`src/rtl/shift_normalizer_seq_pkg.sv`:
```
// shift_normalizer_seq_pkg: shared widths and FSM encoding for the normalizer and shifter stage
package shift_normalizer_seq_pkg;
  localparam int DEF_DATA_W = 8;
  localparam int DEF_AMT_W = 3;
  typedef enum logic [1:0] {
    S_IDLE = 2'b00,
    S_OP   = 2'b01,
    S_DONE = 2'b10
  } state_t;
endpackage

```
`src/rtl/shift_normalizer_seq.sv`:
```
// shift_normalizer_seq: one-bit-per-clock normalizer (clk, reset, start/dir/din in; ready, done_tick, dout, amt, zero out)
module shift_normalizer_seq
  import shift_normalizer_seq_pkg::*;
#(
  parameter int DATA_W = DEF_DATA_W,
  parameter int AMT_W = DEF_AMT_W
) (
  input  logic              clk,
  input  logic              reset,
  input  logic              start,
  input  logic              dir,
  input  logic [DATA_W-1:0] din,
  output logic              ready,
  output logic              done_tick,
  output logic [DATA_W-1:0] dout,
  output logic [AMT_W-1:0]  amt,
  output logic              zero
);
  state_t state, state_n;
  logic [DATA_W-1:0] d_reg, d_n;
  logic [AMT_W-1:0] n_reg, n_n;
  logic dir_reg, dir_n, zero_reg, zero_n, stop;
  assign stop = (dir_reg ? d_reg[0] : d_reg[DATA_W-1]) || d_reg == '0;
  assign dout = d_reg;
  assign amt = n_reg;
  assign zero = zero_reg;
  always_ff @(posedge clk or posedge reset) begin
    if (reset) begin
      state <= S_IDLE;
      d_reg <= '0;
      n_reg <= '0;
      dir_reg <= 1'b0;
      zero_reg <= 1'b0;
    end else begin
      state <= state_n;
      d_reg <= d_n;
      n_reg <= n_n;
      dir_reg <= dir_n;
      zero_reg <= zero_n;
    end
  end
  always_comb begin
    state_n = state;
    d_n = d_reg;
    n_n = n_reg;
    dir_n = dir_reg;
    zero_n = zero_reg;
    ready = state == S_IDLE;
    done_tick = state == S_DONE;
    case (state)
      S_IDLE: if (start) begin
        state_n = S_OP;
        d_n = din;
        n_n = '0;
        dir_n = dir;
        zero_n = din == '0;
      end
      S_OP: if (stop) state_n = S_DONE;
      else begin
        d_n = dir_reg ? d_reg >> 1 : d_reg << 1;
        n_n = n_reg + AMT_W'(1);
      end
      default: state_n = S_IDLE;
    endcase
  end
endmodule

```
`config.mk`:
```
export PLATFORM = asap7
export DESIGN_NAME = shift_normalizer_seq
export DESIGN_NICKNAME = d
export VERILOG_FILES = /design/src/rtl/shift_normalizer_seq_pkg.sv /design/src/rtl/shift_normalizer_seq.sv
export SDC_FILE = /design/constraint.sdc
export NUM_CORES = 1
export LEC_CHECK = 0
export ABC_AREA = 1
export BUFFER_PORTS_ARGS = -buffer_cell BUFx2_ASAP7_75t_R
export CAP_MARGIN = 25
export CELL_PAD_IN_SITES_DETAIL_PLACEMENT = 1
export CELL_PAD_IN_SITES_GLOBAL_PLACEMENT = 1
export CORE_ASPECT_RATIO = 1.5
export CORE_MARGIN = 1.5
export CORE_UTILIZATION = 48
export CORNER = BC
export CTS_BUF_LIST = BUFx8_ASAP7_75t_R
export DETAILED_ROUTE_END_ITERATION = 8
export PLACE_DENSITY = 0.95
export RECOVER_POWER = 25
export SYNTH_ARGS = -nofsm -noshare
export SYNTH_HDL_FRONTEND = slang
export SYNTH_SLANG_ARGS = --single-unit
```
`constraint.sdc`:
```
# times in ps, capacitances in fF
create_clock -name clk -period 390 [get_ports clk]
set_input_delay 58.5 -clock clk [delete_from_list [all_inputs] [get_ports clk]]
set_output_delay 58.5 -clock clk [all_outputs]
set_load 2 [all_outputs]
```
==> results of run 1 <==
## worst max-delay path: stages, from the launching register on
cell and delay [ps]:
DFFASRHQNx1 93, NOR2x2 28, NOR2x2 13, NAND2x2 8
OAI21x1 68, NAND2x1 16, NAND2x1 11
## stage by stage
| stage | instances | total power (uW) | instance area [um2] | hold slack [ps] | setup WS [ps] |
|---|---|---|---|---|---|
| floorplan | 149 | 420 | 18.1 | 51.4 | 222 |
| global placement | 221 | 444 | 20.8 | 52.9 | 142 |
| detailed placement | 221 | 450 | 20.8 | 54.0 | 138 |
| CTS | 225 | 509 | 21.3 | 39.5 | 133 |
| global route | 225 | 525 | 21.3 | 39.5 | 122 |
| finish | 225 | 506 | 21.3 | 39.5 | 131 |
## per-layer routing
metal	part of all wire	GRT usage	wire, um
M7	0	0	0
M6	0	0	0
M5	0.020	0.0152	7
M4	0.082	0.0228	29
M3	0.55	0.122	195
M2	0.34	0.109	122
## synthesized netlist by cell type
library cell,number
AND2x2,2
AND3x1,1
AO21x1,8
AOI21x1,3
BUFx12f,1
BUFx2,1
BUFx3,1
BUFx4f,1
BUFx6f,1
DFFASRHQNx1,15
INVx1,17
INVx2,1
INVx5,1
NAND2x1,26
NAND2x2,20
NOR2x1,17
NOR2x2,3
NOR3x1,1
OA21x2,4
OAI21x1,7
OR4x1,2
TIEHIx1,1
XOR2x2,1
## power breakdown
group / switching (uW) / leakage (uW) / internal, uW / total (uW)
sequential: 41.8 / 0.00166 / 88.1 / 130
clock: 20.9 / 0.000473 / 35.4 / 56.3
combinational: 200 / 0.00888 / 120 / 320
## cell families after synthesis
kind of cell	after synthesis
xor gates and xnor gates	1
DFF	15
and+or+nand+nor	72
AOI/OAI and AO/OA	22
buffers and inverters	24
other	1
## layout make-up
cell class,count,area (um2)
repair buffers,25,1.82
flip-flops and latches,15,5.69
inverters,19,0.904
tie cells,15,0.656
well taps,52,1.52
clock inverters,1,0.0437
multi-input cells,95,10.2
fillers,290,13.2
clock buffers,3,0.525
## path summary, 6_finish.rpt
path / startpoint / end / slack [ps] / cells past startpoint
hold reg to reg: zero / zero / 54 / 2
max in group asynchronous: reset / dout[7] / 326 / 2
setup reg to reg: dir_reg / dout[2] / 131 / 6
min in group asynchronous: reset / amt[1] / 47 / 2
setup / recovery: dir_reg / dout[2] / 131 / 6
hold / removal: dir / dir_reg / 40 / 2
==> results list, run 1 <==
- Outcome: finished, final reports clean
- The total count of hold-check failures in the final report is 0.
- Via count of the first global-routing pass: 1238
* Avg Synthesized Cell Area: ~0.13 um2
* Combined global-route utilization of all metal layers: 0.0559
- Of the total synthesized cell area, the portion taken by AND, OR, NAND and NOR gates is 0.443.
- Entering global routing, the biggest net connects 19 pins.
- Slew of the pin with the lowest slew margin: around 160 ps
- Core region area: between 30 and 40 um2
* Wirelength per Cell: around 1.6 um
- The first routing iteration left 40 violations.
* I/O Buffers: 25
* Total of cells resized after clock tree synthesis: 0
* Setup clock skew after layout: between 1 and 1.5 ps
* Main area contributors after synthesis: DFFASRHQNx1 33%, NAND2x2 17%, NAND2x1 13%, NOR2x1 8.5%, OAI21x1 4.7%
* CTS Hold Bufs: 0
- For this run, the share of the core covered by cells in the final layout is 0.618.
- Clock root buffer: BUFx8
- In the final layout, the share of cells above drive strength 1 is 0.347.
- Synthesis-to-layout area growth: 21.9%
- Leading cell types in the layout, fill and taps excluded: 26 x NAND2x1, 25 x BUFx2, 20 x NAND2x2, 18 x INVx1, 17 x NOR2x1
- Wires add up to between 300 and 400 um.
* Kind of path behind the tightest hold check: in -> reg
- Synthesis produced 135 cells.
- The share of synthesized area in the top cell type comes to 0.325.
- Detailed placement finished with a half-perimeter wire length of between 200 and 300 um.
- Buffers added to address setup during post-CTS repair amount to 0.
* Compound-Gate Fraction of Synth Area: 0.130
- For this run, the number of Yosys warnings is 1.
- TritonCTS clock tree: done
- Total grt overflow: 0
- Antenna cell count: 0
* Arrival time of data at the critical path endpoint: roughly 280 ps
- Starting utilization of the core area: 0.507
- Maximum vdd ir drop: around 7.2 mV
- The final layout contains ~190 nets.
* Die X: approximately 7.9 um
* Max_slew headroom: 0.505
- The share of the Yosys chip area taken by registers is 0.325.
* Setup TNS: 0 ps
- Worst-path clk slew: roughly 10 ps
* Min cycle time layout: 259 ps
- The analysis attributes to cell leakage a power of between 0.01 and 0.015 uW.
* Remaining antenna violation count after routing: 0
- Clock latency on the worst-skew pair, taken at its later pin, is about 33 ps.
- In the routed layout, each cell is associated on average with a via count of 5.27.
* Depth of the CTS H-tree: 1
- Of the total synthesized cell area, the portion taken by XOR and XNOR cells is 0.00917.
- Setup repair after global routing left no endpoint under its margin.
* Final setup viols: 0
- Number of standard-cell rows in the floorplan: 26
* Count of distinct cell types in the synthesized netlist: 23
* DRC viols: 0
- Final RePlAce weighted congestion: 0.508
- The worst setup path is of the reg -> reg kind.
- The floorplan step defined a die boundary enclosing 82.4 um2.
* DR pass1 iterations: 2
* Required @ worst endpoint: 409 ps
- After synthesis the netlist holds a flip-flop and latch count of 15.
* CTS Buffer Depth: 2
- Total power per unit cell area: roughly 24000 nW/um2
- Buffers inserted during clock tree synthesis total 3.
- The worst setup path is launched from a flip-flop.
* Total I/O pin count: 26
* Area share of fa/ha/maj cells after synthesis: 0
* Maxcap violations: 0
* Element type at the critical path end: flip-flop
- Maximum achievable frequency: slightly below 4000 MHz
- Total vias in the final route: 1186
- Number of flip-flops under the largest register name: 8
- Die Span Y: 10.4 um
* Main combinational cell family by area after synthesis: simple AND/OR/NAND/NOR gates
* Cell area after synthesis: 17.5 um2
* Leading cell type in the layout, fill and taps excluded: NAND2x1
* Critical Path Fanout Max: 16
- Dividing the final minimum period by the clock period gives 0.664.
* Cell type with the highest aggregate area in the netlist: DFFASRHQNx1
- Max Transition Viols Final: 0
* Num Clock Sinks: 15
- The first global-routing pass estimated between 500 and 600 um of wire.
Power figures use the tool's default switching activity.
==> run 2: changes to the inputs <==
--- a/config.mk
+++ b/config.mk
@@ -12,11 +12,11 @@
 export CELL_PAD_IN_SITES_GLOBAL_PLACEMENT = 1
 export CORE_ASPECT_RATIO = 1.5
 export CORE_MARGIN = 1.5
-export CORE_UTILIZATION = 48
+export CORE_UTILIZATION = 40
 export CORNER = BC
 export CTS_BUF_LIST = BUFx8_ASAP7_75t_R
 export DETAILED_ROUTE_END_ITERATION = 8
-export PLACE_DENSITY = 0.95
+export PLACE_DENSITY = 0.85
 export RECOVER_POWER = 25
 export SYNTH_ARGS = -nofsm -noshare
 export SYNTH_HDL_FRONTEND = slang
==> constraint.sdc (replaced) <==
# times in ps, capacitances in fF
create_clock -name clk -period 225 [get_ports clk]
set_input_delay 33.75 -clock clk [delete_from_list [all_inputs] [get_ports clk]]
set_output_delay 33.75 -clock clk [all_outputs]
set_load 2 [all_outputs]
==> run 2 against run 1 <==
Effect of this change:
- clock power up 72%
- power up 73%
- sequential share of layout area down 0.54 points
- sequential power up 61%
- count of clock-buffer cells in the layout unchanged
- final area up 2.1%
- first-iteration DRC count down 80%
- setup slack worse by 94 ps
- global-route usage down 0.77 points
- critical path depth unchanged
- core utilization down 9.8 points
- highest routed layer unchanged
==> results list, run 2 (same netlist as run 1, synthesis figures left out) <==
* Outcome: finished, final reports clean
* Maximum vdd ir drop: 15.6 mV (+120%)
* Largest net degree at the start of global routing: 18 (-1)
- The count of filler cells inserted in the layout came to 325 (+12%).
- The worst hold path terminates at dir_reg.
- Maxcap violations: 0 (unchanged)
* I/O Buffers: 25 (unchanged)
- Antenna cell count: 0 (unchanged)
* Die Span Y: 11.1 um (+6.8%)
- The worst reg-to-reg path cell count is 6 (unchanged).
- The final critical-path share of the clock period was 0.835 (+0.171).
* First-pass GRT wire length: 570 um (-2.4%)
* Hold Path Depth: 2 (unchanged)
* CTS Hold Bufs: 0 (unchanged)
- The number of nets at the end of the flow came to 189 (+1.6%).
* Number of standard-cell rows in the floorplan: 29 (+12%)
- Final RePlAce weighted congestion: 0.496 (-2.4%)
- The share of final-layout standard cells stronger than drive strength 1 was 0.358 (+0.0111).
- The transition time at the pin with the least slew margin is 99.8 ps (-58.4 ps).
- Internal power: 424 uW (+74%)
- Share of power burned in the clock network: 0.110 (about the same)
- The register clock-pin slew on the reported worst setup and hold paths is 11 ps (about the same).
* Worst setup slack for register-to-register paths: 37 ps (-94 ps)
- Leading cell types in the layout, fill and taps excluded: 26 x NAND2x1, 25 x BUFx2, 20 x NAND2x2, 18 x INVx1, 17 x NOR2x1
- The fraction of power spent switching nets came to 0.516 (-0.00294).
* Maximum achievable frequency: 5320 MHz (+38%)
* Overall routed net length: 344 um (-3.1%)
- The detailed placement HPWL was 284 um (+2.9%).
* Die area: 93.2 um2 (+13%)
- Core region area: 41.9 um2 (+21%)
- The via count of the first global-routing pass was 1243 (+0.40%).
- Die X: 8.40 um (+5.9%)
- Num Clock Sinks: 15 (unchanged)
- The worst register-to-register path begins at state[1].
* Total grt overflow: 0 (unchanged)
- Sequential cell area: 5.69 um2 (unchanged)
* Critical Path Fanout Max: 12 (-4)
* Worst slack at placement: 38.4 ps (-99.9 ps)
- Standby leakage power: 0.0112 uW (+2.1%)
* Total power per unit cell area: 40300 nW/um2 (+70%)
- Starting utilization of the core area: 0.418 (-0.0892)
- The aggregate negative setup slack is 0 ps (unchanged).
- The total CTS buffers is 3 (unchanged).
- The clock skew after layout was 1.83 ps (+0.392 ps).
- The number of vias after detailed routing came to 1184 (-0.17%).
- Total I/O pin count: 26 (unchanged)
- The minimum clock period after layout came to 188 ps (-71.1 ps).
- The global-route usage over all layers is 0.0482 (-0.00771).
* Element type at the critical path end: flip-flop
- Number of vias per cell: 5.06 (-4.0%)
- The post-CTS setup-driven buffer insertion count is 0 (unchanged).
- Count of final hold-check violations: 0 (unchanged)
* DRC viols: 0 (unchanged)
- Critical Path Start Type: flip-flop
- By startpoint and endpoint, the worst setup path is classified as reg -> reg.
- Depth of the CTS H-tree: 1 (unchanged)
- Setup repair after global routing left no endpoint under its margin.
- TritonCTS built the clock tree.
* Number of flip-flops under the largest register name: 8 (unchanged)
- The power share of the combinational group came to 0.652 (+0.020).
- The critical path arrival is 208 ps (-70 ps).
* Capturing point of the worst reg2reg path: dout[2]
- Synthesis-to-layout area growth: 24.4%
* Worst skew pair latency: 34 ps (about the same)
- 1st-iter DRT viols: 8 (-80%)
- Switching component of the power: 453 uW (+72%)
* Kind of path behind the tightest hold check: in -> reg
- The maximum count of clock buffers along a single path is 2 (unchanged).
- The number of optimization iterations in the first detailed-route pass came to 3 (+1).
* Setup WS post-layout: 37.1 ps (-93.9 ps)
* Final setup viols: 0 (unchanged)
- Worst min-delay path startpoint: dir
* Max Transition Viols Final: 0 (unchanged)
* Relative contribution of sequential cells to total power: 0.238 (-0.019)
- Wirelength per Cell: 1.47 um (-6.8%)
- Remaining antenna violation count after routing: 0 (unchanged)
- The count of instances resized after the clock tree is built is 0 (unchanged).
- The total area of multi-input combinational cells was 10.2 um2 (unchanged).
* Clock root buffer: BUFx8
- The worst slew slack as a fraction of its limit came to 0.688 (+0.183).
- Required @ worst endpoint: 245 ps (-164 ps)
* Leading cell type in the layout, fill and taps excluded: NAND2x1
[run 2: cell types whose count changed in the layout (fill, tap and decap cells not counted), sizes merged]
cell	change
BUF	+3
[run 2: per-stage QoR]
step / area [um2] / total power, uW / util / hold slack [ps] / cells
global route: 21.8 / 913 / 0.520 / 14.5 / 234
floorplan: 18.1 / 728 / - / 36.7 / 149
CTS: 21.8 / 886 / 0.520 / 15.2 / 234
global placement: 21.2 / 780 / 0.506 / 50.1 / 230
finish: 21.8 / 877 / 0.520 / 15.4 / 234
detailed placement: 21.2 / 788 / 0.506 / 50.9 / 230
[run 2: final cells by class]
class,instances,share of cell area
tie,15,0.0301
timing repair buffer,28,0.0958
inverter,19,0.0415
sequential,15,0.261
clock buffer,3,0.0241
tap,58,0.0777
multi-input combinational,95,0.468
clock inverter,1,0.00201
[run 2: worst max-delay path by stage]
stage	to	from	cells past startpoint
2_1_floorplan	amt[0]	state[1]	6
3_3_place_gp	amt[0]	state[1]	6
3_5_place_dp	dout[2]	state[1]	6
4_1_cts	dout[2]	state[1]	6
5_1_grt	dout[2]	state[1]	6
6_report	dout[2]	state[1]	6
[run 2: per-layer routing]
layer | vias up | wire (um) | GRT usage | part of all wire
M1 | 474 | - | - | -
M2 | 663 | 123 | 0.0889 | 0.36
M3 | 32 | 191 | 0.110 | 0.56
M4 | 15 | 17 | 0.0167 | 0.049
M5 | 0 | 11 | 0.0157 | 0.032
M6 | 0 | 0 | 0 | 0
M7 | - | 0 | 0 | 0
[run 2: worst max-delay path, stage by stage (launching register included)]
cell,delay [ps]
DFFASRHQNx1,56
AND3x1,40
INVx1,13
OAI21x1,7
BUFx3,34
NAND2x1,12
NAND2x1,10
[run 2: power by group through the flow]
stage	Sequential, uW	Combinational [uW]	Clock (uW)
after floorplan	197	531	0
after global placement	210	570	0
after detailed placement	212	576	0
after CTS	210	578	98.1
after global routing	213	599	101
final	209	571	96.7
==> run 3: changes to the inputs <==
--- a/config.mk
+++ b/config.mk
@@ -12,11 +12,11 @@
 export CELL_PAD_IN_SITES_GLOBAL_PLACEMENT = 1
 export CORE_ASPECT_RATIO = 1.5
 export CORE_MARGIN = 1.5
-export CORE_UTILIZATION = 40
+export CORE_UTILIZATION = 45
 export CORNER = BC
 export CTS_BUF_LIST = BUFx8_ASAP7_75t_R
 export DETAILED_ROUTE_END_ITERATION = 8
-export PLACE_DENSITY = 0.85
+export PLACE_DENSITY = 0.9
 export RECOVER_POWER = 25
 export SYNTH_ARGS = -nofsm -noshare
 export SYNTH_HDL_FRONTEND = slang
==> constraint.sdc (replaced) <==
# times in ps, capacitances in fF
create_clock -name clk -period 190 [get_ports clk]
set_input_delay 28.5 -clock clk [delete_from_list [all_inputs] [get_ports clk]]
set_output_delay 28.5 -clock clk [all_outputs]
set_load 2 [all_outputs]
==> run 3 against run 2 <==
Effect of this change:
- critical path depth up 1
- fmax rose by 4.5%
- critical path type unchanged
- largest cell class unchanged
- core utilization grew 7.6 points
- non-clock buffer count increased by 3
==> results list, run 3 (same netlist as run 1, synthesis figures left out) <==
* Outcome: finished, final reports clean
* Maxcap violations: 0 (unchanged)
* Clock root buffer: BUFx8
- Classification of the worst setup path: reg -> reg
- Wirelength per Cell: 1.60 um (+8.6%)
- Launch point of the worst path: dout[0]
* Crit path largest cell delay: 58 ps (about the same)
* Max_slew headroom: 0.692 (+0.00420)
- Switching component of the power: 551 uW (+22%)
* Required @ worst endpoint: 209 ps (-36 ps)
- Traced cell by cell, the critical path runs through NAND2x1 > NOR2x1 > AND2x2 > OAI21x1 > BUFx6f > NAND2x2 > NAND2x2.
* Number of standard-cell rows in the floorplan: 27 (-6.9%)
- Total grt overflow: 0 (unchanged)
- Total vias in the final route: 1214 (+2.5%)
* DR pass1 iterations: 2 (-1)
* Setup TNS: 0 ps (unchanged)
* Final standard cell area without fillers: 22.0 um2 (+1.3%)
- Sequential cell area: 5.69 um2 (unchanged)
* Combined global-route utilization of all metal layers: 0.0554 (+0.00718)
- Critical Path Start Type: flip-flop
- The horizontal die dimension is 8.09 um (-3.7%).
- The die area is 86.1 um2 (-7.7%).
- The critical path arrival is 199 ps (-9 ps).
- Count of final hold-check violations: 0 (unchanged)
* DRC viols: 0 (unchanged)
- The total CTS buffers was 3 (unchanged).
- Standby leakage power: 0.0116 uW (+3.4%)
* CTS Buffer Depth: 2 (unchanged)
- The maximum clock frequency is 5560 MHz (+4.5%).
* Cells after DPL: 229 (-0.43%)
- Reg-to-reg critical path startpoint: dout[0]
* Number of flip-flops under the largest register name: 8 (unchanged)
- The count of boundary I/O pins is 26 (unchanged).
- The count of instances resized after the clock tree is built is 0 (unchanged).
- Leaving out fill and tap cells, the most frequent cell in the layout is NAND2x1.
- The fraction of power spent switching nets came to 0.512 (-0.00448).
* 1st-iter DRT viols: 26 (+18)
* Depth of the CTS H-tree: 1 (unchanged)
- Kind of path behind the tightest hold check: in -> reg
- Total power after layout: 1080 uW (+23%)
- The number of nets at the end of the flow is 192 (+1.6%).
- Min cycle time layout: 180 ps (-8.09 ps)
- The power per standard cell area was 48900 nW/um2 (+21%).
* Starting utilization of the core area: 0.473 (+0.0548)
- Combined area of the multi-input logic cells: 10.2 um2 (unchanged)
- The worst IR drop on VDD was 17.7 mV (+14%).
- Comb pwr share: 0.658 (+0.006)
- The maximum number of pins on one net before global-route repair was 18 (unchanged).
- I/O Buffers: 25 (unchanged)
- The number of failing setup endpoints in the final timing report was 0 (unchanged).
* Worst skew pair latency: 33 ps (about the same)
- Leading cell types in the layout, fill and taps excluded: 26 x NAND2x1, 25 x BUFx2, 20 x NAND2x2, 17 x INVx1, 17 x NOR2x1
- The internal portion of total power came to 526 uW (+24%).
* Setup clock skew after layout: 1.30 ps (-0.529 ps)
* Slew of the pin with the lowest slew margin: 98.5 ps (-1.34 ps)
- The total wire length was 372 um (+8.1%).
- The first-pass GRT wire length came to 609 um (+6.8%).
- Setup repair after global routing left no endpoint under its margin.
- Final instance count without filler cells: 233 (-0.43%)
- The chip height is 10.6 um (-4.2%).
* Worst min-delay path startpoint: dir
* Element type at the critical path end: flip-flop
- The final critical-path share of the clock period was 0.946 (+0.111).
- Fraction of final layout cells with drive strength greater than 1: 0.374 (+0.0163)
* Cell Area, Placed: 21.5 um2 (+1.2%)
* Worst-path clk slew: 11 ps (about the same)
- Num Clock Sinks: 15 (unchanged)
- Fillers: 305 (-6.2%)
- Max Transition Viols Final: 0 (unchanged)
- Final RePlAce weighted congestion: 0.485 (-2.2%)
- Number of buffers inserted to repair setup after CTS: 0 (unchanged)
* Antenna cell count: 0 (unchanged)
- Via count of the first global-routing pass: 1249 (+0.48%)
* Slowest-stage cell, CP: DFFASRHQNx1
* Post-detail-place hpwl: 306 um (+7.6%)
- Relative contribution of sequential cells to total power: 0.233 (-0.005)
- The most numerous cell type found on the critical path is NAND2x2.
* Core region area: 37.0 um2 (-12%)
- From synthesis to final layout, the design area changed by 26.0%.
- The highest fanout seen on the critical path came to 12 (unchanged).
- TritonCTS built the clock tree.
* Share of power burned in the clock network: 0.108 (-0.002)
- The average via count per standard cell was 5.21 (+3.0%).
* Remaining antenna violation count after routing: 0 (unchanged)
- The post-cts hold buffer count was 0 (unchanged).
==> run 3: cell types whose count changed in the layout (fill, tap and decap cells not counted), sizes merged <==
cell and change:
BUF +3
==> run 3: final cells by class <==
cell class,instances,area share
Multi-Input combinational cell,95,0.462
Sequential cell,15,0.258
Timing Repair Buffer,31,0.112
Tap cell,54,0.0714
Inverter,19,0.0410
Tie cell,15,0.0298
Clock buffer,3,0.0238
Clock inverter,1,0.00265
==> run 3: power groups by stage <==
stage / clock [uW] / sequential, uW / combinational (uW)
finish: 117 / 251 / 709
global route: 121 / 255 / 741
CTS: 118 / 251 / 716
detailed placement: 0 / 253 / 714
global placement: 0 / 251 / 699
floorplan: 0 / 234 / 629
==> run 3: critical path, delay by kind of cell, from the launching register on <==
| family | cells | cell delay (ps) |
|---|---|---|
| AOI/OAI and AO/OA | 1 | 10 |
| and+or+nand+nor | 5 | 67 |
| DFF | 1 | 58 |
| buffers and inverters | 1 | 22 |
==> run 3: per-stage QoR <==
stage          hold WS (ps)  utilization  setup WS, ps
6_report               9.89        0.596          10.2
5_1_grt                9.46        0.596          5.17
4_1_cts                9.26        0.596          12.4
3_5_place_dp           44.5        0.580          13.0
3_3_place_gp           44.7        0.580          18.6
2_1_floorplan          31.4            -          22.2
==> run 3: path summary, 6_finish.rpt <==
| path | end | slack, ps | cells past startpoint |
|---|---|---|---|
| setup reg to reg | dout[7] | 10 | 7 |
| max in group asynchronous | dout[5] | 156 | 2 |
| hold / removal | dir_reg | 10 | 2 |
| min in group asynchronous | amt[2] | 16 | 2 |
| setup / recovery | dout[7] | 10 | 7 |
| hold reg to reg | zero | 54 | 2 |
==> run 3: layer usage <==
layer | vias up | wire (um) | GRT usage
M1 | 480 | - | -
M2 | 669 | 126 | 0.101
M3 | 51 | 203 | 0.127
M4 | 14 | 30 | 0.0210
M5 | 0 | 12 | 0.0163
M6 | 0 | 0 | 0
M7 | - | 0 | 0
